<file path="config.mk">
export PLATFORM = ihp-sg13g2
export DESIGN_NAME = spi_target_flat
export DESIGN_NICKNAME = d
export VERILOG_FILES = /design/src/rtl/spi_target_pkg.sv /design/src/rtl/spi_target_if.sv /design/src/rtl/spi_target_sync.sv /design/src/rtl/spi_target.sv /design/src/flat_wrapper.sv
export SDC_FILE = /design/constraint.sdc
export NUM_CORES = 1
export LEC_CHECK = 0
export BUFFER_PORTS_ARGS = -buffer_cell sg13g2_buf_4
export CAP_MARGIN = 10
export CORE_ASPECT_RATIO = 0.5
export CORE_UTILIZATION = 35
export CTS_CLUSTER_SIZE = 8
export DETAILED_ROUTE_END_ITERATION = 10
export GPL_TIMING_DRIVEN = 0
export MAX_ROUTING_LAYER = Metal4
export PLACE_DENSITY_LB_ADDON = 0.25
export SETUP_SLACK_MARGIN = 0.4
export SKIP_LAST_GASP = 1
export SYNTH_ARGS = -nofsm -noshare
export SYNTH_HDL_FRONTEND = slang
export SYNTH_SLANG_ARGS = --single-unit
</file>
<file path="constraint.sdc">
create_clock -name clk -period 1.91 [get_ports clk]
set_clock_uncertainty 0.15 [all_clocks]
set_input_delay 0.0955 -clock clk [delete_from_list [all_inputs] [get_ports clk]]
set_output_delay 0.0955 -clock clk [all_outputs]
set_load 0.05 [all_outputs]
</file>
<file path="src/rtl/spi_target_pkg.sv">
// spi_target_pkg: shared types and constants for the SPI mode-0 target
package spi_target_pkg;
  localparam int SPI_BYTE_W = 8;
  localparam int SPI_CNT_W = $clog2(SPI_BYTE_W);
  localparam logic [SPI_BYTE_W-1:0] SPI_IDLE_BYTE = 8'hFF;
  typedef enum logic {IDLE, SHIFT} spi_target_state_t;
endpackage

</file>
<file path="src/rtl/spi_target_if.sv">
// spi_target_if: byte-wide host port of the SPI target (slave = target side, master = host side)
interface spi_target_if;
  import spi_target_pkg::*;
  logic [SPI_BYTE_W-1:0] rx_data;
  logic rx_valid;
  logic [SPI_BYTE_W-1:0] tx_data;
  logic tx_valid;
  logic tx_ready;
  logic busy;
  logic tx_underrun;
  modport slave (
    output rx_data, rx_valid, tx_ready, busy, tx_underrun,
    input  tx_data, tx_valid
  );
  modport master (
    input  rx_data, rx_valid, tx_ready, busy, tx_underrun,
    output tx_data, tx_valid
  );
endinterface

</file>
<file path="src/rtl/spi_target_sync.sv">
// spi_target_sync: STAGES-deep pin synchroniser with registered level and aligned rise/fall strobes
module spi_target_sync #(
  parameter int STAGES = 2,
  parameter logic RST_VAL = 1'b0
) (
  input  logic clk,
  input  logic reset,
  input  logic d,
  output logic level,
  output logic rise,
  output logic fall
);
  logic [STAGES-1:0] sync;
  always_ff @(posedge clk or posedge reset) begin
    if (reset) begin
      sync  <= {STAGES{RST_VAL}};
      level <= RST_VAL;
      rise  <= 1'b0;
      fall  <= 1'b0;
    end else begin
      sync  <= {sync[STAGES-2:0], d};
      level <= sync[STAGES-1];
      rise  <= sync[STAGES-1] & ~level;
      fall  <= ~sync[STAGES-1] & level;
    end
  end
endmodule

</file>
<file path="src/rtl/spi_target.sv">
// spi_target: SPI mode-0 target with a valid/ready byte host port.
// Define SPI_TARGET_MISO_OE_EN to add spi_miso_oe and park MISO low while deselected.
module spi_target
  import spi_target_pkg::*;
#(
  parameter int SYNC_STAGES = 2,
  parameter logic [SPI_BYTE_W-1:0] IDLE_BYTE = SPI_IDLE_BYTE
) (
  input  logic clk,
  input  logic reset,
  input  logic spi_cs,
  input  logic spi_sclk,
  input  logic spi_mosi,
  output logic spi_miso,
`ifdef SPI_TARGET_MISO_OE_EN
  output logic spi_miso_oe,
`endif
  spi_target_if.slave host
);
`ifdef SPI_TARGET_MISO_OE_EN
  localparam logic MISO_IDLE = 1'b0;
`else
  localparam logic MISO_IDLE = 1'b1;
`endif
  localparam logic [SPI_CNT_W-1:0] LAST_BIT = SPI_CNT_W'(SPI_BYTE_W - 1);
  logic cs_lvl, cs_rise, cs_fall;
  logic sclk_rise, sclk_fall, mosi_lvl;
  logic sclk_lvl_unused, mosi_rise_unused, mosi_fall_unused;
  spi_target_sync #(.STAGES(SYNC_STAGES), .RST_VAL(1'b1)) u_cs (
    .clk, .reset, .d(spi_cs), .level(cs_lvl), .rise(cs_rise), .fall(cs_fall)
  );
  spi_target_sync #(.STAGES(SYNC_STAGES), .RST_VAL(1'b0)) u_sclk (
    .clk, .reset, .d(spi_sclk), .level(sclk_lvl_unused), .rise(sclk_rise), .fall(sclk_fall)
  );
  spi_target_sync #(.STAGES(SYNC_STAGES), .RST_VAL(1'b0)) u_mosi (
    .clk, .reset, .d(spi_mosi), .level(mosi_lvl), .rise(mosi_rise_unused), .fall(mosi_fall_unused)
  );
  spi_target_state_t state, state_nxt;
  logic [SPI_CNT_W-1:0] bit_cnt, bit_cnt_nxt;
  logic [SPI_BYTE_W-2:0] rx_sh, rx_sh_nxt, tx_sh, tx_sh_nxt;
  logic [SPI_BYTE_W-1:0] rx_data, rx_data_nxt, hold, hold_nxt, ld_byte;
  logic miso_nxt, rx_valid, rx_valid_nxt, underrun, underrun_nxt;
  logic hold_full, hold_full_nxt, load;
  // A load samples the holding register before this cycle's host write, so a same-cycle write waits for the next load
  always_comb begin
    state_nxt     = state;
    bit_cnt_nxt   = bit_cnt;
    rx_sh_nxt     = rx_sh;
    tx_sh_nxt     = tx_sh;
    miso_nxt      = spi_miso;
    rx_data_nxt   = rx_data;
    rx_valid_nxt  = 1'b0;
    underrun_nxt  = 1'b0;
    hold_nxt      = hold;
    hold_full_nxt = hold_full;
    load          = 1'b0;
    ld_byte       = hold_full ? hold : IDLE_BYTE;
    if (cs_rise) begin
      state_nxt   = IDLE;
      bit_cnt_nxt = '0;
      miso_nxt    = MISO_IDLE;
    end else if (state == IDLE) begin
      state_nxt = cs_fall ? SHIFT : IDLE;
      load      = cs_fall;
    end else begin
      if (sclk_rise) begin
        rx_sh_nxt    = {rx_sh[SPI_BYTE_W-3:0], mosi_lvl};
        bit_cnt_nxt  = bit_cnt + SPI_CNT_W'(1);
        rx_valid_nxt = bit_cnt == LAST_BIT;
        rx_data_nxt  = rx_valid_nxt ? {rx_sh, mosi_lvl} : rx_data;
      end
      if (sclk_fall) begin
        load      = bit_cnt == '0;
        tx_sh_nxt = load ? tx_sh : tx_sh << 1;
        miso_nxt  = load ? spi_miso : tx_sh[SPI_BYTE_W-2];
      end
    end
    if (load) begin
      tx_sh_nxt     = ld_byte[SPI_BYTE_W-2:0];
      miso_nxt      = ld_byte[SPI_BYTE_W-1];
      underrun_nxt  = !hold_full;
      hold_full_nxt = 1'b0;
    end
    if (host.tx_valid && !hold_full) begin
      hold_nxt      = host.tx_data;
      hold_full_nxt = 1'b1;
    end
  end
  always_ff @(posedge clk or posedge reset) begin
    if (reset) begin
      state     <= IDLE;
      bit_cnt   <= '0;
      rx_sh     <= '0;
      tx_sh     <= '0;
      spi_miso  <= MISO_IDLE;
      rx_data   <= '0;
      rx_valid  <= 1'b0;
      underrun  <= 1'b0;
      hold      <= '0;
      hold_full <= 1'b0;
    end else begin
      state     <= state_nxt;
      bit_cnt   <= bit_cnt_nxt;
      rx_sh     <= rx_sh_nxt;
      tx_sh     <= tx_sh_nxt;
      spi_miso  <= miso_nxt;
      rx_data   <= rx_data_nxt;
      rx_valid  <= rx_valid_nxt;
      underrun  <= underrun_nxt;
      hold      <= hold_nxt;
      hold_full <= hold_full_nxt;
    end
  end
`ifdef SPI_TARGET_MISO_OE_EN
  always_ff @(posedge clk or posedge reset) begin
    if (reset) spi_miso_oe <= 1'b0;
    else spi_miso_oe <= !cs_lvl;
  end
`endif
  assign host.rx_data     = rx_data;
  assign host.rx_valid    = rx_valid;
  assign host.tx_ready    = !hold_full;
  assign host.busy        = !cs_lvl;
  assign host.tx_underrun = underrun;
endmodule

</file>
<file path="src/flat_wrapper.sv">
// flat-port wrapper written by rule: the top's interface ports become plain ports
module spi_target_flat import spi_target_pkg::*;
#(
  parameter int SYNC_STAGES = 2,
  parameter logic [SPI_BYTE_W-1:0] IDLE_BYTE = SPI_IDLE_BYTE
)
  (clk, reset, spi_cs, spi_sclk, spi_mosi, spi_miso, host_rx_data, host_rx_valid, host_tx_ready, host_busy, host_tx_underrun, host_tx_data, host_tx_valid);
  spi_target_if host_i ();
  input  logic clk;
  input  logic reset;
  input  logic spi_cs;
  input  logic spi_sclk;
  input  logic spi_mosi;
  output logic spi_miso;
  output wire logic [$bits(host_i.rx_data)-1:0] host_rx_data;
  output wire logic [$bits(host_i.rx_valid)-1:0] host_rx_valid;
  output wire logic [$bits(host_i.tx_ready)-1:0] host_tx_ready;
  output wire logic [$bits(host_i.busy)-1:0] host_busy;
  output wire logic [$bits(host_i.tx_underrun)-1:0] host_tx_underrun;
  input wire logic [$bits(host_i.tx_data)-1:0] host_tx_data;
  input wire logic [$bits(host_i.tx_valid)-1:0] host_tx_valid;
  assign host_rx_data = host_i.rx_data;
  assign host_rx_valid = host_i.rx_valid;
  assign host_tx_ready = host_i.tx_ready;
  assign host_busy = host_i.busy;
  assign host_tx_underrun = host_i.tx_underrun;
  assign host_i.tx_data = host_tx_data;
  assign host_i.tx_valid = host_tx_valid;
  spi_target #(.SYNC_STAGES(SYNC_STAGES), .IDLE_BYTE(IDLE_BYTE)) u_core (.clk(clk), .reset(reset), .spi_cs(spi_cs), .spi_sclk(spi_sclk), .spi_mosi(spi_mosi), .spi_miso(spi_miso), .host(host_i));
endmodule
</file>
Word-level counts from Yosys, hierarchy flattened --
Index checks and enable logic that the tools add are counted. W data, S select, Z words.
Storage, ports and cells: register bits 51, input port bits 14, logic and storage cells 76
Cells by class: add/sub/neg operators 1, mux-type cells 26, reductions and logical operators 16, bitwise operators 9, equality and inequality tests 4
Operators by type and width (count):
- $mux W7 | 5
- $mux W1 | 17
- $reduce_bool A2 Y1 | 5
- $mux W3 | 3
- $mux W8 | 1
- $reduce_and A4 Y1 | 2
- $reduce_and A3 Y1 | 2
- $reduce_bool A3 Y1 | 2
- $not A1 Y1 | 5
- $and A1 B1 Y1 | 4
- $ne A2 B1 Y1 const B | 2
- $add A3 B1 Y3 const B | 1
- $eq A3 B3 Y1 const B | 1
- $logic_not A3 Y1 | 1
- $ne A3 B2 Y1 const B | 1
- $logic_not A1 Y1 | 2
- $reduce_and A2 Y1 | 1
- $logic_and A1 B1 Y1 | 1

Depth between registers and ports, before layout --
Gate-level depths: netlist (run 1).
word-level depth 6, depth in mapped cells 5

By module --
From an unflattened synthesis (run 1), not the netlist that was laid out.
Second synthesis, totals: cells, all modules 153, area total of the unflattened synthesis 3712.3 µm²
Modules (own cells, without submodules):
- spi_target | cells an instance 127, times used 1, seq. area each 1861.6 µm², area each 2888.5 µm²
- spi_target_sync at u_core.u_mosi ... | cells an instance 8, times used 2, seq. area each 244.9 µm², area each 268.5 µm²
- spi_target_sync at u_core.u_cs | cells an instance 10, times used 1, seq. area each 244.9 µm², area each 286.7 µm²

Worst setup path after synthesis (run 1) --
Ideal clock, no wire load.
path kind register to register, start point reg u_core.bit_cnt[0], end point reg u_core.spi_miso, library setup time 0.122 ns, path slack 0.818 ns, arrival time 0.820 ns, path buffers 1, cell stages (with the launch flop) 5, cell sequence dfrbpq_1 or3_1 buf_4 a221oi_1 mux2_1
On the way: longest elaborated chain between the ends 6
RTL lines:
- start: declaration | RTL line spi_target.sv:39 | logic [SPI_CNT_W-1:0] bit_cnt, bit_cnt_nxt;
- start signal: assignment | RTL line spi_target.sv:103 | bit_cnt <= bit_cnt_nxt;
- $logic_not A3 Y1 * | RTL line spi_target.sv:73 | load = bit_cnt == '0;
- $mux W1 | RTL line spi_target.sv:72 | if (sclk_fall) begin
- $mux W1 | RTL line spi_target.sv:62 | end else if (state == IDLE) begin
- $mux W1 | RTL line spi_target.sv:58 | if (cs_rise) begin
- $ne A3 B2 Y1 (no line) or $reduce_bool A3 Y1 (tied branches)
- $reduce_and A3 Y1 (no line)
- end signal: assignment | RTL line spi_target.sv:106 | spi_miso <= miso_nxt;
- end: declaration | RTL line spi_target.sv:14 | output logic spi_miso,
Every way passes the cells marked *; elsewhere a longest branch is shown, timed or not. A chain may end at the register's enable or synchronous reset.

Final worst setup path (run 1) --
start point reg u_core.state, end point reg u_core.spi_miso
On the way: longest elaborated chain between the ends 4
RTL lines:
- start: declaration | RTL line spi_target.sv:38 | spi_target_state_t state, state_nxt;
- start signal: assignment | RTL line spi_target.sv:102 | state <= state_nxt;
- $mux W1 | RTL line spi_target.sv:62
- $mux W1 | RTL line spi_target.sv:58
- $ne A3 B2 Y1 (no line) or $reduce_bool A3 Y1 (tied branches)
- $reduce_and A3 Y1 (no line)
Several ways; a longest one is shown, not always the timed one.

==> results of run 1 <==
[sequential cells by signal (all words and copies together) (netlist names), 2 cells and up]
register and count:
u_core.host.rx_data 8, u_core.rx_sh 7, u_core.tx_sh 7, u_core.hold 8
u_core.bit_cnt 3, u_core.u_cs.sync 2, u_core.u_sclk.sync 2, u_core.u_mosi.sync 2
[where the power goes]
group          internal (mW)  switching, mW  total (mW)
Combinational          0.239          0.165       0.404
Sequential              1.75         0.0761        1.82
Clock                  0.354          0.260       0.615
Total                   2.34          0.501        2.84
[worst max path at each step]
stage	start	endpoint	slack (ns)	cells after the start
2_1_floorplan	reset	u_core.bit_cnt[0]	0.56	1
3_3_place_gp	reset	u_core.hold[0]	0.18	2
3_5_place_dp	u_core.state	u_core.spi_miso	0.53	5
4_1_cts	u_core.state	u_core.spi_miso	0.51	5
5_1_grt	u_core.bit_cnt[1]	u_core.host.rx_data[0]	0.48	5
6_report	u_core.state	u_core.spi_miso	0.58	6
[Yosys cell counts (all sizes together), types with 2 or more instances]
library cell	instances
dfrbpq	51
mux2	26
inv	13
a21o	12
nor2b	12
buf	9
nor2	9
a21oi	7
a221oi	7
nand2b	7
nand2	4
o21ai	2
xor2	2
[stage by stage]
| stage | worst slack [ns] | total power, mW |
|---|---|---|
| detailed placement | 0.526 | 2.23 |
| global placement | 0.185 | 2.21 |
| floorplan | 0.564 | 2.12 |
| finish | 0.576 | 2.84 |
| CTS | 0.515 | 2.86 |
| global route | 0.484 | 2.97 |
[per-layer routing]
metal / wire (um) / part of all wire [%] / global-route usage (%)
Metal2: 2860 / 53 / 9.30
Metal5: 0 / 0 / -
Metal4: 44 / 0.81 / 0
Metal3: 2520 / 46 / 7.02
[cells in the final DEF, fill, tap and decap left out, types with 8 or more instances in the layout]
cell type      count
buf_8              9
a21o_1            12
nor2b_1           12
buf_1             22
inv_1             18
nor2_1             8
mux2_1            26
dlygate4sd3_1     12
buf_4             29
dfrbpq_1          51
[worst max-delay path: stages (launching register included)]
cell and delay, ns:
dfrbpq_1 0.21, buf_4 0.11, buf_1 0.15, nand2_2 0.15, a221oi_1 0.17, buf_2 0.13
mux2_1 0.15
[timing repair]
action	4_1_cts	5_1_grt
setup endpoints to repair	0	1
endpoints found under the hold margin	12	0
setup buffers	0	2
hold buffers	12	0
[cell families after synthesis]
group | synth area share [%]
xor gates and xnor gates | 1.13
and+or+nand+nor | 8.45
AOI/OAI and AO/OA | 9.01
muxes | 12.3
DFF | 65.0
buffers and inverters | 4.15
[layout make-up]
cell class	instances	area, um^2
Fill cell	603	5830
Sequential cell	51	2500
Multi-Input combinational cell	95	1190
Timing Repair Buffer	56	706
Clock buffer	9	212
Buffer	9	88.9
Inverter	13	70.8
Clock inverter	5	27.2
==> results.cfg, run 1 <==
[status]
status = finished clean

[critical_path]
reg2reg_depth = 6
path_class = flop to flop
critPathArrivalTime_ns = 1.24
r2r_start = u_core.state
end_kind = flop
worstPathRequired_ns = 1.82
r2r_slack_ns = 0.58
cp-start-kind = flop
r2r-end = u_core.spi_miso
crit_fanout = 8

[floorplanning]
rows = 19
tapCellCount = 0
die_y_um = 109
core_um2 = 10600
design.die.area_um2 = 20000
io_pins = 27
die_width_um = 183
initial_utilization_pct = 36.2

[min_path]
hold_path.startpoint = u_core.u_mosi.sync[0]
whs_path_depth = 0
worstHoldEndpoint = u_core.u_mosi.sync[1]
min_path_type = flop to flop

[yosys]
ys_ff_latch = 51
syn_inst = 168
ys_types = 24
ys.flop_type = dfrbpq_1
synthesis.nets = 182
ys_top_cells_by_area = dfrbpq_1 (65%), mux2_1 (12%), a21o_1 (4.0%)
synth_top_cell_area_share_pct = 65.0
yosysWarnings = 1
yosysSeqAreaShare_pct = 65.0
synth_area_um2 = 3840
syn_avg_cell_area_um2 = 22.9
synth.largest_area_cell = dfrbpq_1

[sta]
timing.fmax_mhz = 750
tightest_slew_ns = 0.227
maxSlewViolCount = 0
period_minus_slack_ns = 1.33
rsz0062_at_grt = false
drv_fanout = 0
fin_crit_sh_pct = 69.8
max-slew-margin-rel_pct = 91.0
hold_ws_ns = 0.0409
finalSetupTns_ns = 0
setup_violations = 0
hold_violations = 0

[pwr]
leakage_nw = 401
p_per_area_nw_per_um2 = 593
peakVddDrop_uv = 4550

[cells_and_area]
drive_above_1_share_pct = 17.6
stdcell_count = 238
area_growth_pct = 24.6
nets = 249
post-route-util_pct = 45.1
stdcell_area_um2 = 4790
diodes = 0

[detailed_routing]
antenna_left = 0
vias_per_cell = 5.60
wire_per_inst_um = 22.8
first_iter_violations = 76
vias = 1333
wl_um = 5420
drc = 0
drtPass1Iterations = 4

[clock_tree]
htree_levels = 3
cts_sinks = 51
root_buffer = buf_8
cts_tree = built
cts_max_path_buffers = 2
clk_pin_slew_ns = 0.03
clkLatencyLatePin_ns = 0.17
ctsResizeCount = 0
cts_made_buffers = 9

[placed_design]
dp.cells = 210
dpl-instance-area_um2 = 4340
dp_hpwl_um = 3970
gp_congestion = 0.569
port_buffers = 26

[global_route]
globalRouteOverflowTotal = 0
grt_start_max_net_pins = 9
grt_pass1_vias = 1530
grtUsageTotal_pct = 5.58
grt_pass1_wl_um = 9090
antenna_found_initial = 0

[flow_run]
maxCapViolations = 0
(Power assumes the default switching activity.)
==> run 2: changes to the inputs <==
clock period = 1.3 ns   (was 1.91 ns; I/O delays follow)
==> results.cfg, run 2 (synthesis results as in run 1) <==
[status]
status = finished clean

[critical_path]
crit_fanout = 8
r2r_start = u_core.bit_cnt[1]
worstPathRequired_ns = 1.21
path_class = flop to flop
reg2reg_depth = 6
critPathArrivalTime_ns = 1.02
cp-start-kind = flop
end_kind = flop
r2r-end = u_core.tx_sh[2]
r2r_slack_ns = 0.19

[sta]
rsz0062_at_grt = true
timing.fmax_mhz = 899
finalSetupTns_ns = 0
setup_violations = 0
period_minus_slack_ns = 1.11
max-slew-margin-rel_pct = 91.1
fin_crit_sh_pct = 85.6
tightest_slew_ns = 0.224
maxSlewViolCount = 0
drv_fanout = 0
hold_violations = 0

[detailed_routing]
antenna_left = 0
first_iter_violations = 124
drc = 0
vias = 1380
drtPass1Iterations = 4
vias_per_cell = 5.50
wl_um = 5850
wire_per_inst_um = 23.3

[placed_design]
dp_hpwl_um = 4030
dp.cells = 210
gp_congestion = 0.556
port_buffers = 26

[floorplanning]
design.die.area_um2 = 20000
io_pins = 27
die_width_um = 183
die_y_um = 109
initial_utilization_pct = 36.2
core_um2 = 10600
rows = 19
tapCellCount = 0

[global_route]
metal2_usage_pct = 10.2
metal4_usage_pct = 0
busiest_layer = Metal2
use_metal3_pct = 6.72
antenna_found_initial = 0
grt_start_max_net_pins = 9
globalRouteOverflowTotal = 0
grtUsageTotal_pct = 5.73
grt_pass1_wl_um = 9420
grt_pass1_vias = 1552

[pwr]
p_per_area_nw_per_um2 = 839
power.total_mw = 4.36
peakVddDrop_uv = 11300
leakage_nw = 384

[clock_tree]
clk_pin_slew_ns = 0.03
htree_levels = 3
clkLatencyLatePin_ns = 0.17
cts_tree = built
cts_sinks = 51
root_buffer = buf_8
cts_max_path_buffers = 2
cts_made_buffers = 9

[cells_and_area]
stdcell_count = 251
final_common_cell = dfrbpq_1
diodes = 0
mostFrequentLayoutCells = dfrbpq_1 (48), mux2_1 (25), buf_4 (25)
area_growth_pct = 35.2
fillers = 583
drive_above_1_share_pct = 25.9
post-route-util_pct = 49.0
biggestRegsByFlops = u_core.hold: 8 flops, u_core.host.rx_data: 8 flops
nets = 262

[min_path]
hold_path.startpoint = u_core.u_sclk.sync[0]
whs_path_depth = 0
worstHoldEndpoint = u_core.u_sclk.sync[1]
min_path_type = flop to flop

[flow_run]
maxCapViolations = 0
## run 2: changes by cell type in the layout (fill, tap and decap cells not counted), sizes merged
cell / delta
buf: +13
## run 2: layout make-up
| type | instances | area, um^2 | share of cell area [%] |
|---|---|---|---|
| buffer | 9 | 145 | 2.79 |
| clock inverter | 5 | 27.2 | 0.524 |
| multi-input combinational | 95 | 1200 | 23.1 |
| inverter | 13 | 85.3 | 1.64 |
| clock buffer | 9 | 212 | 4.08 |
| timing repair buffer | 69 | 1020 | 19.7 |
| sequential | 51 | 2500 | 48.2 |
## run 2: what timing repair did
| item | 4_1_cts | 5_1_grt |
|---|---|---|
| setup endpoints to repair | 36 | 35 |
| gates cloned | 0 | 0 |
| pin swaps | 9 | 7 |
| hold buffers | 12 | 0 |
| setup buffers | 10 | 5 |
| hold endpoints to repair | 12 | 0 |
| gates resized for setup | 29 | 10 |
## run 2: worst max-delay path by stage
stage,to,from,slack [ns],cells after the start
final,u_core.tx_sh[2],u_core.bit_cnt[1],0.19,6
after global routing,u_core.tx_sh[6],u_core.bit_cnt[2],0.13,6
after CTS,u_core.tx_sh[2],u_core.bit_cnt[1],0.18,6
after detailed placement,u_core.spi_miso,u_core.state,-0.02,5
after global placement,u_core.spi_miso,u_core.state,0.11,3
after floorplan,u_core.spi_miso,u_core.bit_cnt[0],0.23,4
## run 2: where the power goes
group / total (mW) / internal (mW) / switching, mW
clock: 0.896 / 0.521 / 0.375
combinational: 0.783 / 0.497 / 0.285
sequential: 2.68 / 2.57 / 0.114
total: 4.36 / 3.59 / 0.774
## run 2: stage by stage
step / hold slack (ns) / setup slack (ns) / cell area, um^2
2_1_floorplan: -0.0528 / 0.228 / 3870
3_3_place_gp: 0.00681 / 0.113 / 4250
3_5_place_dp: 0.00711 / -0.0238 / 4360
4_1_cts: 0.0434 / 0.176 / 5080
5_1_grt: 0.0494 / 0.133 / 5200
6_report: 0.0431 / 0.187 / 5200
## run 2: worst max-delay path, stage by stage, from the launching register on
cell,delay (ns)
dfrbpq_2,0.19
or3_1,0.16
buf_8,0.09
buf_16,0.07
buf_16,0.07
a221oi_1,0.14
a21o_1,0.13
## run 2: routing by layer
| metal | vias up | share of wire, % | wire (um) |
|---|---|---|---|
| Metal5 | - | 0 | 0 |
| Metal3 | 12 | 43 | 2510 |
| Metal2 | 591 | 56 | 3260 |
| Metal1 | 777 | - | - |
| Metal4 | 0 | 1.2 | 73 |
==> run 3: changes to the inputs <==
CELL_PAD_IN_SITES_DETAIL_PLACEMENT = 0   (was default)
CELL_PAD_IN_SITES_GLOBAL_PLACEMENT = 2   (was default)
CORE_UTILIZATION = 41   (was 35)
==> results.cfg, run 3 (synthesis results as in run 1) <==
[status]
status = finished clean

[clock_tree]
cts_made_buffers = 9
cts_tree = built
htree_levels = 3
clk_pin_slew_ns = 0.05
cts_sinks = 51
clkLatencyLatePin_ns = 0.24
cts_max_path_buffers = 2
root_buffer = buf_4

[cells_and_area]
biggestRegsByFlops = u_core.hold: 8 flops, u_core.host.rx_data: 8 flops
nets = 265
area_growth_pct = 35.5
mostFrequentLayoutCells = dfrbpq_1 (48), buf_4 (35), mux2_1 (25), buf_1 (25), inv_1 (16)
drive_above_1_share_pct = 26.2
stdcell_area_um2 = 5210
final_common_cell = dfrbpq_1
stdcell_count = 256
diodes = 0
fillers = 433
post-route-util_pct = 59.5

[critical_path]
end_kind = flop
critPathArrivalTime_ns = 1.11
worstPathCellList = or3_1 > buf_8 > buf_16 > buf_16 > a221oi_1 > a21o_1
path_class = flop to flop
worstPathRequired_ns = 1.27
crit_family = compound AO/OA/AOI/OAI gates
cp_num_buf_inv = 3
crit_slowest_cell = dfrbpq_2
path_common_cell = buf_16
crit_fanout = 4
critPathMaxStageDelay_ns = 0.20
cp-start-kind = flop

[placed_design]
port_buffers = 26
dp_hpwl_um = 4120
dp.cells = 209
dpl-instance-area_um2 = 4350
gp_congestion = 0.577
pre_cts_slack_ns = -0.103

[sta]
setup_ws_ns = 0.162
setup_violations = 0
finalSetupTns_ns = 0
fin_crit_sh_pct = 87.5
drv_fanout = 0
maxSlewViolCount = 0
timing.fmax_mhz = 879
hold_ws_ns = 0.0453
max-slew-margin-rel_pct = 90.8
period_minus_slack_ns = 1.14
tightest_slew_ns = 0.230
hold_violations = 0
rsz0062_at_grt = true

[global_route]
antenna_found_initial = 0
globalRouteOverflowTotal = 0
grt_start_max_net_pins = 9
grt_pass1_vias = 1692
grtUsageTotal_pct = 7.44
grt_pass1_wl_um = 10500

[detailed_routing]
vias_per_cell = 5.67
vias = 1452
first_iter_violations = 98
wl_um = 6340
drc = 0
wire_per_inst_um = 24.7
drtPass1Iterations = 4
antenna_left = 0

[floorplanning]
die_width_um = 172
rows = 17
die_y_um = 103
tapCellCount = 0
design.die.area_um2 = 17800
io_pins = 27
initial_utilization_pct = 43.9
core_um2 = 8760

[pwr]
switching_power_uw = 773
swShare_pct = 18.7
leakage_nw = 269
pwr-share-seq_pct = 64.7
peakVddDrop_uv = 8650
power.total_mw = 4.14
p_per_area_nw_per_um2 = 796
cellInternalPower_mw = 3.37
p_comb_share_pct = 20.1
pwr-share-clk_pct = 15.3

[min_path]
min_path_type = primary input to flop

[flow_run]
maxCapViolations = 0
run 3: power groups by stage:
stage | registers (mW) | clock network [mW] | logic (mW)
after floorplan | 2.67 | 0 | 0.447
after global placement | 2.71 | 0 | 0.560
after detailed placement | 2.71 | 0 | 0.591
after CTS | 2.68 | 0.652 | 0.790
after global routing | 2.71 | 0.710 | 0.898
final | 2.68 | 0.634 | 0.831
run 3: worst min-delay path, stage by stage:
cell	delay [ns]
buf_4	0.06
nor2b_1	0.07
buf_2	0.09
mux2_1	0.09
run 3: cell type report:
| cell class | count | area (um^2) | area share [%] |
|---|---|---|---|
| Multi-Input combinational cell | 95 | 1210 | 23.2 |
| Clock buffer | 11 | 145 | 2.79 |
| Sequential cell | 51 | 2500 | 48.1 |
| Buffer | 9 | 160 | 3.07 |
| Timing Repair Buffer | 72 | 1080 | 20.8 |
| Inverter | 13 | 85.3 | 1.64 |
| Clock inverter | 5 | 27.2 | 0.522 |
run 3: repair_timing:
item                                    in CTS  in global routing
hold endpoints to repair                    12                  0
hold buffers                                12                  0
endpoints found under the setup margin      46                 37
setup buffers                               16                  3
gates resized for setup                     36                  7
pin swaps                                   12                 10
run 3: path summary, 6_finish.rpt:
kind,from,end,slack (ns),cells past startpoint
min in group asynchronous,reset,u_core.rx_sh[5],0.07,3
setup / recovery,u_core.bit_cnt[0],u_core.tx_sh[3],0.16,6
max in group asynchronous,reset,u_core.host.rx_data[0],0.47,5
setup reg to reg,u_core.bit_cnt[0],u_core.tx_sh[3],0.16,6
hold / removal,host_tx_valid,u_core.hold[3],0.05,4
hold reg to reg,u_core.u_cs.sync[0],u_core.u_cs.sync[1],0.05,0
run 3: layer usage:
layer / GRT usage [%] / vias to the layer above / wire length [um]
Metal4: 0 / 0 / 121
Metal2: 12.5 / 647 / 3200
Metal3: 9.31 / 20 / 3010
Metal5: - / - / 0
Metal1: - / 785 / -
